### src/rtl/uart_rx_fifo.sv
// 8N1 UART receiver with 16x oversampling, 2-of-3 bit voting and
// a first-word fall-through byte FIFO on the output side.
module uart_rx_fifo #(
    parameter int CLK_FREQ   = 50_000_000,
    parameter int BAUD_RATE  = 115200,
    parameter int FIFO_DEPTH = 16
) (
    input  logic                              clk,
    input  logic                              rst,
    input  logic                              rx,
    output logic [7:0]                        data_out,
    output logic                              valid,
    input  logic                              ready,
    output logic                              frame_err,
    output logic                              overrun,
    output logic [$clog2(FIFO_DEPTH+1)-1:0]   fifo_count
);

    localparam int DIV_RAW = CLK_FREQ / (BAUD_RATE * 16);
    localparam int DIV     = (DIV_RAW < 1) ? 1 : DIV_RAW;
    localparam int PW      = (DIV > 1) ? $clog2(DIV) : 1;
    localparam int AW      = $clog2(FIFO_DEPTH);
    localparam int CW      = $clog2(FIFO_DEPTH + 1);

    typedef enum logic [2:0] {
        IDLE, START, DATA, STOP, WAIT_HIGH
    } state_t;

    state_t          state_q, state_d;
    logic            meta_q, rxs_q;
    logic [PW-1:0]   presc_q, presc_d;
    logic [3:0]      sc_q, sc_d;
    logic            s7_q, s7_d, s8_q, s8_d;
    logic [7:0]      shift_q, shift_d;
    logic [2:0]      bit_q, bit_d;
    logic            tick, active, dec, eob, maj;
    logic            push_req;

    logic [7:0]      mem [FIFO_DEPTH];
    logic [AW-1:0]   wr_q, rd_q;
    logic [CW-1:0]   count_q, count_d;
    logic            full, push, pop;

    assign tick   = (presc_q == PW'(DIV - 1));
    assign active = (state_q == START) || (state_q == DATA)
                 || (state_q == STOP);
    assign dec    = active && tick && (sc_q == 4'd9);
    assign eob    = active && tick && (sc_q == 4'd15);
    assign maj    = (s7_q & s8_q) | (s7_q & rxs_q) | (s8_q & rxs_q);

    always_comb begin
        state_d   = state_q;
        presc_d   = tick ? '0 : presc_q + 1'b1;
        sc_d      = sc_q;
        s7_d      = s7_q;
        s8_d      = s8_q;
        shift_d   = shift_q;
        bit_d     = bit_q;
        push_req  = 1'b0;
        frame_err = 1'b0;
        if (active && tick) begin
            sc_d = sc_q + 4'd1;
            if (sc_q == 4'd7) s7_d = rxs_q;
            if (sc_q == 4'd8) s8_d = rxs_q;
        end
        unique case (state_q)
            IDLE: begin
                // Realign bit timing to the start edge.
                if (!rxs_q) begin
                    state_d = START;
                    presc_d = '0;
                    sc_d    = '0;
                end
            end
            START: begin
                if (dec && maj) begin
                    state_d = IDLE;
                end else if (eob) begin
                    state_d = DATA;
                    bit_d   = '0;
                end
            end
            DATA: begin
                if (dec) shift_d = {maj, shift_q[7:1]};
                if (eob) begin
                    if (bit_q == 3'd7) state_d = STOP;
                    else bit_d = bit_q + 3'd1;
                end
            end
            STOP: begin
                if (dec) begin
                    if (maj) begin
                        push_req = 1'b1;
                        state_d  = IDLE;
                    end else begin
                        frame_err = 1'b1;
                        state_d   = WAIT_HIGH;
                    end
                end
            end
            WAIT_HIGH: begin
                if (rxs_q) state_d = IDLE;
            end
            default: state_d = IDLE;
        endcase
    end

    always_ff @(posedge clk or posedge rst) begin
        if (rst) begin
            state_q <= IDLE;
            meta_q  <= 1'b1;
            rxs_q   <= 1'b1;
            presc_q <= '0;
            sc_q    <= '0;
            s7_q    <= 1'b1;
            s8_q    <= 1'b1;
            shift_q <= '0;
            bit_q   <= '0;
        end else begin
            state_q <= state_d;
            meta_q  <= rx;
            rxs_q   <= meta_q;
            presc_q <= presc_d;
            sc_q    <= sc_d;
            s7_q    <= s7_d;
            s8_q    <= s8_d;
            shift_q <= shift_d;
            bit_q   <= bit_d;
        end
    end

    assign full    = (count_q == CW'(FIFO_DEPTH));
    assign valid   = (count_q != '0);
    assign pop     = valid && ready;
    // When full, a simultaneous pop frees the slot the write lands in.
    assign push    = push_req && (!full || pop);
    assign overrun = push_req && full && !pop;
    assign data_out   = valid ? mem[rd_q] : 8'h00;
    assign fifo_count = count_q;

    always_comb begin
        count_d = count_q;
        if (push && !pop) count_d = count_q + CW'(1);
        if (pop && !push) count_d = count_q - CW'(1);
    end

    always_ff @(posedge clk) begin
        if (push) mem[wr_q] <= shift_q;
    end

    always_ff @(posedge clk or posedge rst) begin
        if (rst) begin
            wr_q    <= '0;
            rd_q    <= '0;
            count_q <= '0;
        end else begin
            if (push) wr_q <= wr_q + AW'(1);
            if (pop)  rd_q <= rd_q + AW'(1);
            count_q <= count_d;
        end
    end

endmodule

### config.mk
export PLATFORM = asap7
export DESIGN_NAME = uart_rx_fifo
export DESIGN_NICKNAME = d
export VERILOG_FILES = /design/src/rtl/uart_rx_fifo.sv
export SDC_FILE = /design/constraint.sdc
export NUM_CORES = 1
export LEC_CHECK = 0
export BUFFER_PORTS_ARGS = -buffer_cell BUFx2_ASAP7_75t_R
export CAP_MARGIN = 20
export CELL_PAD_IN_SITES_DETAIL_PLACEMENT = 1
export CELL_PAD_IN_SITES_GLOBAL_PLACEMENT = 1
export CORE_MARGIN = 2
export CORE_UTILIZATION = 25
export CORNER = WC
export DETAILED_ROUTE_END_ITERATION = 6
export GPL_TIMING_DRIVEN = 0
export PLACE_DENSITY = 0.57
export SYNTH_ARGS = -nofsm -noshare
export SYNTH_HDL_FRONTEND = slang
export SYNTH_SLANG_ARGS = --single-unit
### constraint.sdc
# times in ps, capacitances in fF
create_clock -name clk -period 819 [get_ports clk]
set_input_delay 163.8 -clock clk [delete_from_list [all_inputs] [get_ports clk]]
set_output_delay 163.8 -clock clk [all_outputs]
set_load 1 [all_outputs]
==> flow_summary_export.csv, run 1 <==
group,metric,value,unit
drt,vias,8829,
power_and_ir_drop,seqPwrFrac,0.296,
min_path,min_path_type,"input port to flip-flop",
min_path,min_to,"meta_q$_DFF_PP1_",
critical_path,crit_path_max_incr_delay,106,ps
synth,ys_seq_area_frac,0.4150,
place,gp_congestion,0.5538,
synth,synthCells,961,
critical_path,reg2reg_to,"fifo_count[3]$_DFFE_PP0P_",
drt,drt-initial-drc-count,174,
timing,drv_slew,0,
job,maxCapViolations,0,
timing,fin_tns_setup,0,ps
critical_path,crit_chain,"INVx1 -> OR5x2 -> OR4x2 -> BUFx2 -> AOI211x1 -> AND4x2 -> BUFx2",
synth,ys.warnings.count,1,
critical_path,rrSetupSlack,130,ps
power_and_ir_drop,vdd_drop_max,0.001511,V
cts,hold_buffers,0,
finish,n_fill_cell,2585,
cts,clock-sinks,168,
critical_path,r2r_start,"rxs_q$_DFF_PP1_",
drt,ant_nets,0,
cts,clockBufferDepth,2,
min_path,whs_path_depth,1,
critical_path,startpoint_type,"flip-flop",
drt,drc,0,
finish,fin_util,0.2899,
critical_path,critical-path-top-delay-family,"simple AND/OR/NAND/NOR gates",
cts,clockRootBuffer,"BUFx8",
critical_path,critPathMaxFanout,9,
die,start_util,0.2549,
power_and_ir_drop,p_per_area,4538,nW/um^2
global_routing,grt_util_all_layers,0.05793,
global_routing,grt_max_degree,18,
critical_path,cp-startpoint,"presc_q[2]$_DFF_PP0_",
power_and_ir_drop,power,0.6528,mW
critical_path,critical_path_class,"flip-flop to output pin",
timing,fin_crit_sh,0.9539,
timing,fmax,1280,MHz
finish,synthToLayoutAreaGrowth,13.73,%
critical_path,crit_top_cell,"BUFx2",
timing,slew_headroom,0.5479,
place,io_buffers,19,
global_routing,grt_pass1_vias,8088,
die,coreArea,496.2,sq um
timing,period_needed,781.3,ps
drt,viasPerCell,7.237,
die,die_area,701.8,sq um
die,die_w,26.49,microns
finish,multi_input_area,64.27,sq um
critical_path,crit_path_top_delay_cell,"OR5x2",
place,hpwl,2420,microns
die,die_h,26.49,microns
drt,wl_per_cell,2.746,microns
power_and_ir_drop,p_clk_frac,0.393,
global_routing,grt_pass1_wl,4913,microns
critical_path,rr_worst_depth,12,
finish,drive_gt1_frac,0.3598,
synth,synth_cell_types,38,
cts,tritoncts,"done",
finish,antenna_cells,0,
power_and_ir_drop,pwr-share-comb,0.311,
outcome,status,"finished, final reports clean",
power_and_ir_drop,p_leak,1858,nW
critical_path,worstPathArrival,617,ps
power_and_ir_drop,netSwitchingFraction,0.3039,
synth,synth-seq-cells,168,
drt,drt-pass1-iter-count,3,
drt,routed_wl,3350,microns
finish,regArea,52.49,sq um
finish,nets,1049,
global_routing,overflow,0,
die,io-pin-count,20,
timing,grt_setup_unrepaired,"no",
finish,layout.cells.non_filler,1220,
timing,skew,11.91,ps
power_and_ir_drop,power.internal,0.4525,mW
cts,cts_max_level,4,
critical_path,crit_required,655,ps
critical_path,cp_num_buf_inv,3,
timing,timing.final.hold_violations,0,
finish,final_cell_mix,"AND2x2, AOI21x1, DFFHQNx1",
cts,cts_buffers,17,
power_and_ir_drop,p_switching,0.1984,mW
place,post-place-cells,1185,
timing,tightest_slew,144.7,ps
synth,synth_area_per_cell,0.1316,sq um
die,row_count,82,
timing,setup_viol_count_final,0,
cts,clk_latency,120,ps
cts,path_clk_slew,21,ps
synth,syn_area,126.5,sq um
critical_path,crit_path_end_kind,"output pin",
min_path,min-delay-start,"rx",
-- logic make-up after synthesis --
group                    after synthesis  share of synthesized area
adder cells (fa/ha/maj)                3                   0.004265
buffers and inverters                166                    0.07654
AND/OR/NAND/NOR                      370                     0.2678
other                                  1                  0.0003458
AO/OA/AOI/OAI                        238                     0.2171
flip-flops                           168                     0.4150
XOR/XNOR                              15                    0.01902
-- state kept, by name, indices dropped and copies added (netlist names) --
register / cells
state_q: 3
wr_q: 4
mem: 128
meta_q: 1
bit_q: 3
rd_q: 4
s8_q: 1
shift_q: 8
s7_q: 1
sc_q: 4
fifo_count: 5
presc_q: 5
rxs_q: 1
-- cell usage after synthesis, drive strengths merged --
cell type	n	area, sq um
AOI21	142	16.56
AND2	142	12.42
AO221	1	0.1458
XNOR2	12	1.925
OR5	14	1.691
OA21	14	1.429
OA211	66	7.698
XOR2	3	0.4811
NAND2	77	6.736
AND5	5	0.9331
AO22	1	0.1312
AND3	44	3.849
OR2	3	0.2624
AND4	17	1.764
FA	2	0.4082
DFFASRHQN	40	15.16
AO32	1	0.1166
OAI22	1	0.1458
INV	96	4.243
AOI211	1	0.1750
NAND3	1	0.1604
BUF	70	5.438
OAI21	3	0.3499
OR3	44	3.849
TIEHI	1	0.04374
DFFHQN	128	37.32
OR4	11	1.152
NOR2	12	1.050
AO21	8	0.6998
MAJ	1	0.1312
-- power groups by stage --
stage	clock network, mW	registers (mW)	logic, mW
global route	0.266	0.194	0.214
global placement	0	0.199	0.204
finish	0.256	0.193	0.203
detailed placement	0	0.199	0.205
floorplan	0	0.197	0.153
CTS	0.259	0.193	0.206
-- routing by layer --
layer / up-vias / GRT usage / wire length (microns)
M1: 3362 / - / -
M3: 283 / 0.1077 / 1533
M7: - / 0 / 0
M5: 0 / 0.01189 / 52
M4: 38 / 0.01645 / 189
M2: 5146 / 0.1462 / 1575
M6: 0 / 0 / 0
-- area by class of cell --
type	count	share of cell area
plain buffers	70	0.03781
clock buffers	26	0.05524
clock inverters	6	0.005879
inverters	96	0.02960
multi-input cells	626	0.4468
flip-flops and latches	168	0.3649
well taps	164	0.03325
tie cells	40	0.01216
repair buffers	24	0.01439
-- worst max path at each step --
| stage | slack [ps] | to | cells after the start |
|---|---|---|---|
| global route | 9 | frame_err | 7 |
| floorplan | 197 | fifo_count[3]$_DFFE_PP0P_ | 12 |
| detailed placement | 137 | fifo_count[3]$_DFFE_PP0P_ | 12 |
| finish | 38 | frame_err | 7 |
| global placement | 139 | fifo_count[3]$_DFFE_PP0P_ | 12 |
| CTS | 16 | frame_err | 7 |
-- stage by stage --
step	instance area, sq um	hold slack (ps)	setup WS (ps)
2_1_floorplan	128.2	67.23	196.5
3_3_place_gp	134.4	73.28	139.0
3_5_place_dp	134.8	73.05	137.0
4_1_cts	143.6	42.03	15.69
5_1_grt	143.8	37.08	8.576
6_report	143.8	44.32	37.73
-- what timing repair did --
| action | CTS | global route |
|---|---|---|
| gates resized for setup | 0 | 0 |
| setup endpoints to repair | 0 | 1 |
| setup buffers | 0 | 3 |
-- worst register-to-register path, stage by stage (launching register included) --
cell         delay, ps
DFFASRHQNx1        120
MAJx2               71
OR4x1               64
BUFx3               43
INVx2               26
AO21x1              43
INVx1               42
FAx1                51
INVx1               37
FAx1                46
OR5x1               43
OA21x2              33
XNOR2x2             33
No activity file was read; power rests on OpenSTA's default activity.
==> inputs of run 2 (changes only) <==
- CORE_UTILIZATION: 25 -> 51
- PLACE_DENSITY: 0.57 -> 0.92
==> flow_summary_export.csv, run 2 (synthesis gave the netlist of run 1 again) <==
group,metric,value,unit
finish,drive_gt1_frac,0.3592,
place,post-place-cells,1135,
cts,cts_buffers,17,
global_routing,overflow,0,
drt,wl_per_cell,2.552,microns
finish,n_fill_cell,1670,
drt,ant_nets,0,
place,io_buffers,19,
timing,setup_viol_count_final,0,
drt,routed_wl,2983,microns
place,gp_congestion,0.5854,
critical_path,r2r_start,"rxs_q$_DFF_PP1_",
critical_path,reg2reg_to,"fifo_count[3]$_DFFE_PP0P_",
power_and_ir_drop,p_leak,1772,nW
finish,largest_register_ffs,128,
finish,regArea,52.49,sq um
drt,drt-pass1-iter-count,4,
global_routing,grt_pass1_wl,4538,microns
cts,clk_latency,128,ps
min_path,min_path_type,"input port to flip-flop",
drt,dr_wl_m4,336,microns
outcome,status,"finished, final reports clean",
timing,grt_setup_unrepaired,"no",
cts,cts_max_level,4,
timing,skew,9.372,ps
finish,final_area,138.7,sq um
cts,clock-sinks,168,
die,die_area,390.0,sq um
die,row_count,57,
critical_path,critical_path_class,"flip-flop to output pin",
critical_path,startpoint_type,"flip-flop",
finish,reg_top3,"mem: 128 flops, shift_q: 8 flops",
timing,tightest_slew,150.6,ps
finish,antenna_cells,0,
job,maxCapViolations,0,
global_routing,grt_max_degree,17,
place,place_area,133.3,sq um
critical_path,critPathMaxFanout,9,
min_path,whs_path_depth,1,
timing,drv_slew,0,
finish,synthToLayoutAreaGrowth,9.626,%
die,coreArea,241.0,sq um
die,start_util,0.5248,
min_path,min_to,"meta_q$_DFF_PP1_",
critical_path,crit_required,655,ps
min_path,min-delay-start,"rx",
power_and_ir_drop,vdd_drop_max,0.003051,V
drt,vias,9063,
global_routing,grt_pass1_vias,8417,
power_and_ir_drop,p_per_area,4019,nW/um^2
timing,slew_headroom,0.5292,
finish,layout.cells.non_filler,1169,
critical_path,worstPathArrival,623,ps
cts,clockRootBuffer,"BUFx4",
place,pre_cts_slack,125.5,ps
timing,timing.final.hold_violations,0,
place,hpwl,2170,microns
finish,regMostFlops,"mem",
drt,wl_m2,1067,microns
cts,path_clk_slew,26,ps
cts,clockBufferDepth,2,
drt,drc,0,
finish,fin_util,0.5753,
critical_path,rr_worst_depth,12,
critical_path,rrSetupSlack,115,ps
drt,drt-initial-drc-count,303,
cts,tritoncts,"done",
finish,multi_input_area,64.27,sq um
timing,setup_slack,31.94,ps
timing,fin_crit_sh,0.9610,
global_routing,grt_util_all_layers,0.09269,
die,die_h,19.75,microns
timing,fin_tns_setup,0,ps
drt,viasPerCell,7.753,
die,io-pin-count,20,
drt,routed-wl-m3,1526,microns
die,die_w,19.75,microns
cts,hold_buffers,0,
timing,fmax,1271,MHz
finish,final_cell_mix,"AND2x2, AOI21x1, DFFHQNx1",
finish,nets,1048,
critical_path,crit_path_end_kind,"output pin",
timing,period_needed,787.1,ps
==> run 2: changes by cell type in the layout (fill, tap and decap cells not counted), sizes merged <==
cell	delta
INV	+3
BUF	-3
CKINVDC	-1
==> run 2: per-stage QoR <==
stage,power (mW),hold slack [ps]
after floorplan,0.3504,67.23
after global placement,0.3934,69.34
after detailed placement,0.3960,69.30
after CTS,0.5561,34.33
after global routing,0.5705,29.26
final,0.5573,34.32
==> run 2: repair_timing <==
action                                  in CTS  in global routing
endpoints found under the hold margin        0                  0
gates resized for setup                      0                  0
endpoints found under the setup margin       0                  1
setup buffers                                0                  2
==> run 2: worst max path at each step <==
stage | startpoint | end | slack [ps] | cells past startpoint
2_1_floorplan | rxs_q$_DFF_PP1_ | fifo_count[3]$_DFFE_PP0P_ | 197 | 12
3_3_place_gp | rxs_q$_DFF_PP1_ | fifo_count[3]$_DFFE_PP0P_ | 139 | 12
3_5_place_dp | rxs_q$_DFF_PP1_ | fifo_count[3]$_DFFE_PP0P_ | 125 | 12
4_1_cts | presc_q[2]$_DFF_PP0_ | frame_err | 14 | 7
5_1_grt | presc_q[2]$_DFF_PP0_ | frame_err | 10 | 7
6_report | presc_q[2]$_DFF_PP0_ | frame_err | 32 | 7
==> run 2: area by class of cell <==
class,instances,share of cell area
timing repair buffer,23,0.01399
clock inverter,8,0.005152
clock buffer,24,0.03228
tap,114,0.02397
tie,40,0.01262
inverter,96,0.03070
sequential,168,0.3785
multi-input combinational,626,0.4635
buffer,70,0.03922
==> run 2: critical path, cell delays in order (launching register included) <==
cell	delay, ps
DFFASRHQNx1	107
INVx1	27
OR5x2	104
OR4x2	72
BUFx2	49
AOI211x1	42
AND4x2	61
BUFx2	31
==> run 2: routing by layer <==
metal	track usage	vias to the layer above	share of wire
M3	0.1974	534	0.51
M7	0	-	0
M5	0.01775	0	0.018
M2	0.2073	5122	0.36
M1	-	3359	-
M6	0	0	0
M4	0.02548	48	0.11
==> run 2: power breakdown <==
group / internal (mW) / switching (mW)
clock: 0.0916 / 0.0737
combinational: 0.0971 / 0.101
sequential: 0.186 / 0.00591
total: 0.375 / 0.180
==> inputs of run 3 (changes only) <==
==> constraint.sdc (replaced) <==
# times in ps, capacitances in fF
create_clock -name clk -period 819 [get_ports clk]
set_input_delay 122.85 -clock clk [delete_from_list [all_inputs] [get_ports clk]]
set_output_delay 122.85 -clock clk [all_outputs]
set_load 1 [all_outputs]
==> flow_summary_export.csv, run 3 (synthesis gave the netlist of run 1 again) <==
group,metric,value,unit
outcome,status,"finished, final reports clean",
drt,drt-initial-drc-count,269,
die,start_util,0.5248,
critical_path,crit_path_top_delay_cell,"DFFASRHQNx1",
timing,grt_setup_unrepaired,"no",
die,die_area,390.0,sq um
global_routing,grt_pass1_vias,8428,
timing,tightest_slew,153.2,ps
timing,setup_viol_count_final,0,
cts,clockRootBuffer,"BUFx4",
power_and_ir_drop,power,0.5574,mW
finish,drive_gt1_frac,0.3586,
finish,layout.cells.non_filler,1168,
cts,tritoncts,"done",
drt,routed-wl-m3,1521,microns
cts,hold_buffers,1,
timing,skew,9.764,ps
timing,fin_tns_setup,0,ps
power_and_ir_drop,p_leak,1768,nW
critical_path,crit_path_end_kind,"output pin",
die,die_w,19.75,microns
finish,largest_register_ffs,128,
finish,reg_top3,"mem: 128 flops, shift_q: 8 flops",
timing,timing.final.hold_violations,0,
timing,fmax,1309,MHz
critical_path,crit_chain,"INVx1 -> OR5x2 -> OR4x2 -> BUFx2 -> AOI211x1 -> AND4x2 -> BUFx2",
drt,wl_per_cell,2.552,microns
critical_path,crit_required,696,ps
finish,final_cell_mix,"AND2x2, AOI21x1, DFFHQNx1",
cts,cts_buffers,17,
finish,regMostFlops,"mem",
cts,clock-sinks,168,
global_routing,grt_max_degree,17,
global_routing,overflow,0,
cts,path_clk_slew,26,ps
cts,cts_resized,0,
critical_path,startpoint_type,"flip-flop",
job,maxCapViolations,0,
cts,cts_max_level,4,
timing,slew_headroom,0.5213,
cts,clk_latency,128,ps
die,row_count,57,
finish,synthToLayoutAreaGrowth,9.568,%
drt,drt-pass1-iter-count,4,
cts,cts_setup_buffers,0,
global_routing,grt_util_all_layers,0.09271,
finish,n_fill_cell,1671,
drt,ant_nets,0,
finish,nets,1047,
place,gp_congestion,0.5854,
die,io-pin-count,20,
timing,fin_crit_sh,0.9329,
global_routing,grt_pass1_wl,4540,microns
drt,highest_layer,"M5",
timing,period_needed,764.0,ps
drt,viasPerCell,7.842,
finish,antenna_cells,0,
critical_path,worstPathArrival,641,ps
critical_path,critPathMaxFanout,9,
place,io_buffers,19,
drt,routed_wl,2981,microns
cts,clockBufferDepth,2,
die,die_h,19.75,microns
die,coreArea,241.0,sq um
critical_path,crit_path_max_incr_delay,118,ps
timing,drv_slew,0,
drt,wl_m2,1070,microns
drt,drc,0,
place,hpwl,2170,microns
critical_path,critical_path_class,"flip-flop to output pin",
critical_path,crit_top_cell,"BUFx2",
drt,vias,9159,
min_path,min_path_type,"input port to asynchronous set/reset pin",
power_and_ir_drop,vdd_drop_max,0.003049,V
place,post-place-cells,1135,
power_and_ir_drop,p_per_area,4022,nW/um^2
drt,dr_wl_m4,336,microns
[run 3: final cells by class]
| type | count | area, sq um | area share |
|---|---|---|---|
| Multi-Input combinational cell | 626 | 64.27 | 0.4638 |
| Sequential cell | 168 | 52.49 | 0.3787 |
| Buffer | 70 | 5.438 | 0.03924 |
| Inverter | 96 | 4.257 | 0.03072 |
| Clock buffer | 24 | 4.476 | 0.03230 |
| Tie cell | 40 | 1.750 | 0.01262 |
| Clock inverter | 8 | 0.7144 | 0.005155 |
| Tap cell | 114 | 3.324 | 0.02399 |
| Timing Repair Buffer | 22 | 1.866 | 0.01347 |
[run 3: through the flow]
step	utilization	setup WS [ps]	hold WS [ps]	instance area, sq um
after floorplan	-	196.5	67.23	128.2
after global placement	0.5514	139.4	69.34	132.9
after detailed placement	0.5532	125.5	69.30	133.3
after CTS	0.5750	55.35	16.23	138.6
after global routing	0.5750	35.77	13.33	138.6
final	0.5750	54.97	17.33	138.6
[run 3: metal layers]
metal / up-vias / global-route usage
M4: 47 / 0.02518
M1: 3357 / -
M7: - / 0
M2: 5195 / 0.2076
M6: 0 / 0
M5: 0 / 0.01775
M3: 560 / 0.1975
[run 3: path summary, 6_finish.rpt]
check / endpoint / depth (start not counted) / slack (ps) / start
setup / recovery: frame_err / 7 / 55 / presc_q[2]$_DFF_PP0_
hold / removal: presc_q[4]$_DFF_PP0_ / 2 / 17 / rst
setup reg to reg: fifo_count[3]$_DFFE_PP0P_ / 12 / 116 / rxs_q$_DFF_PP1_
hold reg to reg: rxs_q$_DFF_PP1_ / 1 / 65 / meta_q$_DFF_PP1_
max in group asynchronous: s8_q$_DFFE_PP1P_ / 4 / 636 / rst
min in group clk: meta_q$_DFF_PP1_ / 2 / 20 / rx
[run 3: critical path, delay by kind of cell (launching register included)]
family | cells | cell delay (ps)
buffers and inverters | 3 | 111
and+or+nand+nor | 3 | 240
DFF | 1 | 118
AOI/OAI and AO/OA | 1 | 42
[run 3: report_power, final]
part | leakage [nW] | internal [mW] | switching [mW]
logic | 1150 | 0.0972 | 0.101
registers | 517 | 0.186 | 0.00597
clock network | 102 | 0.0915 | 0.0736
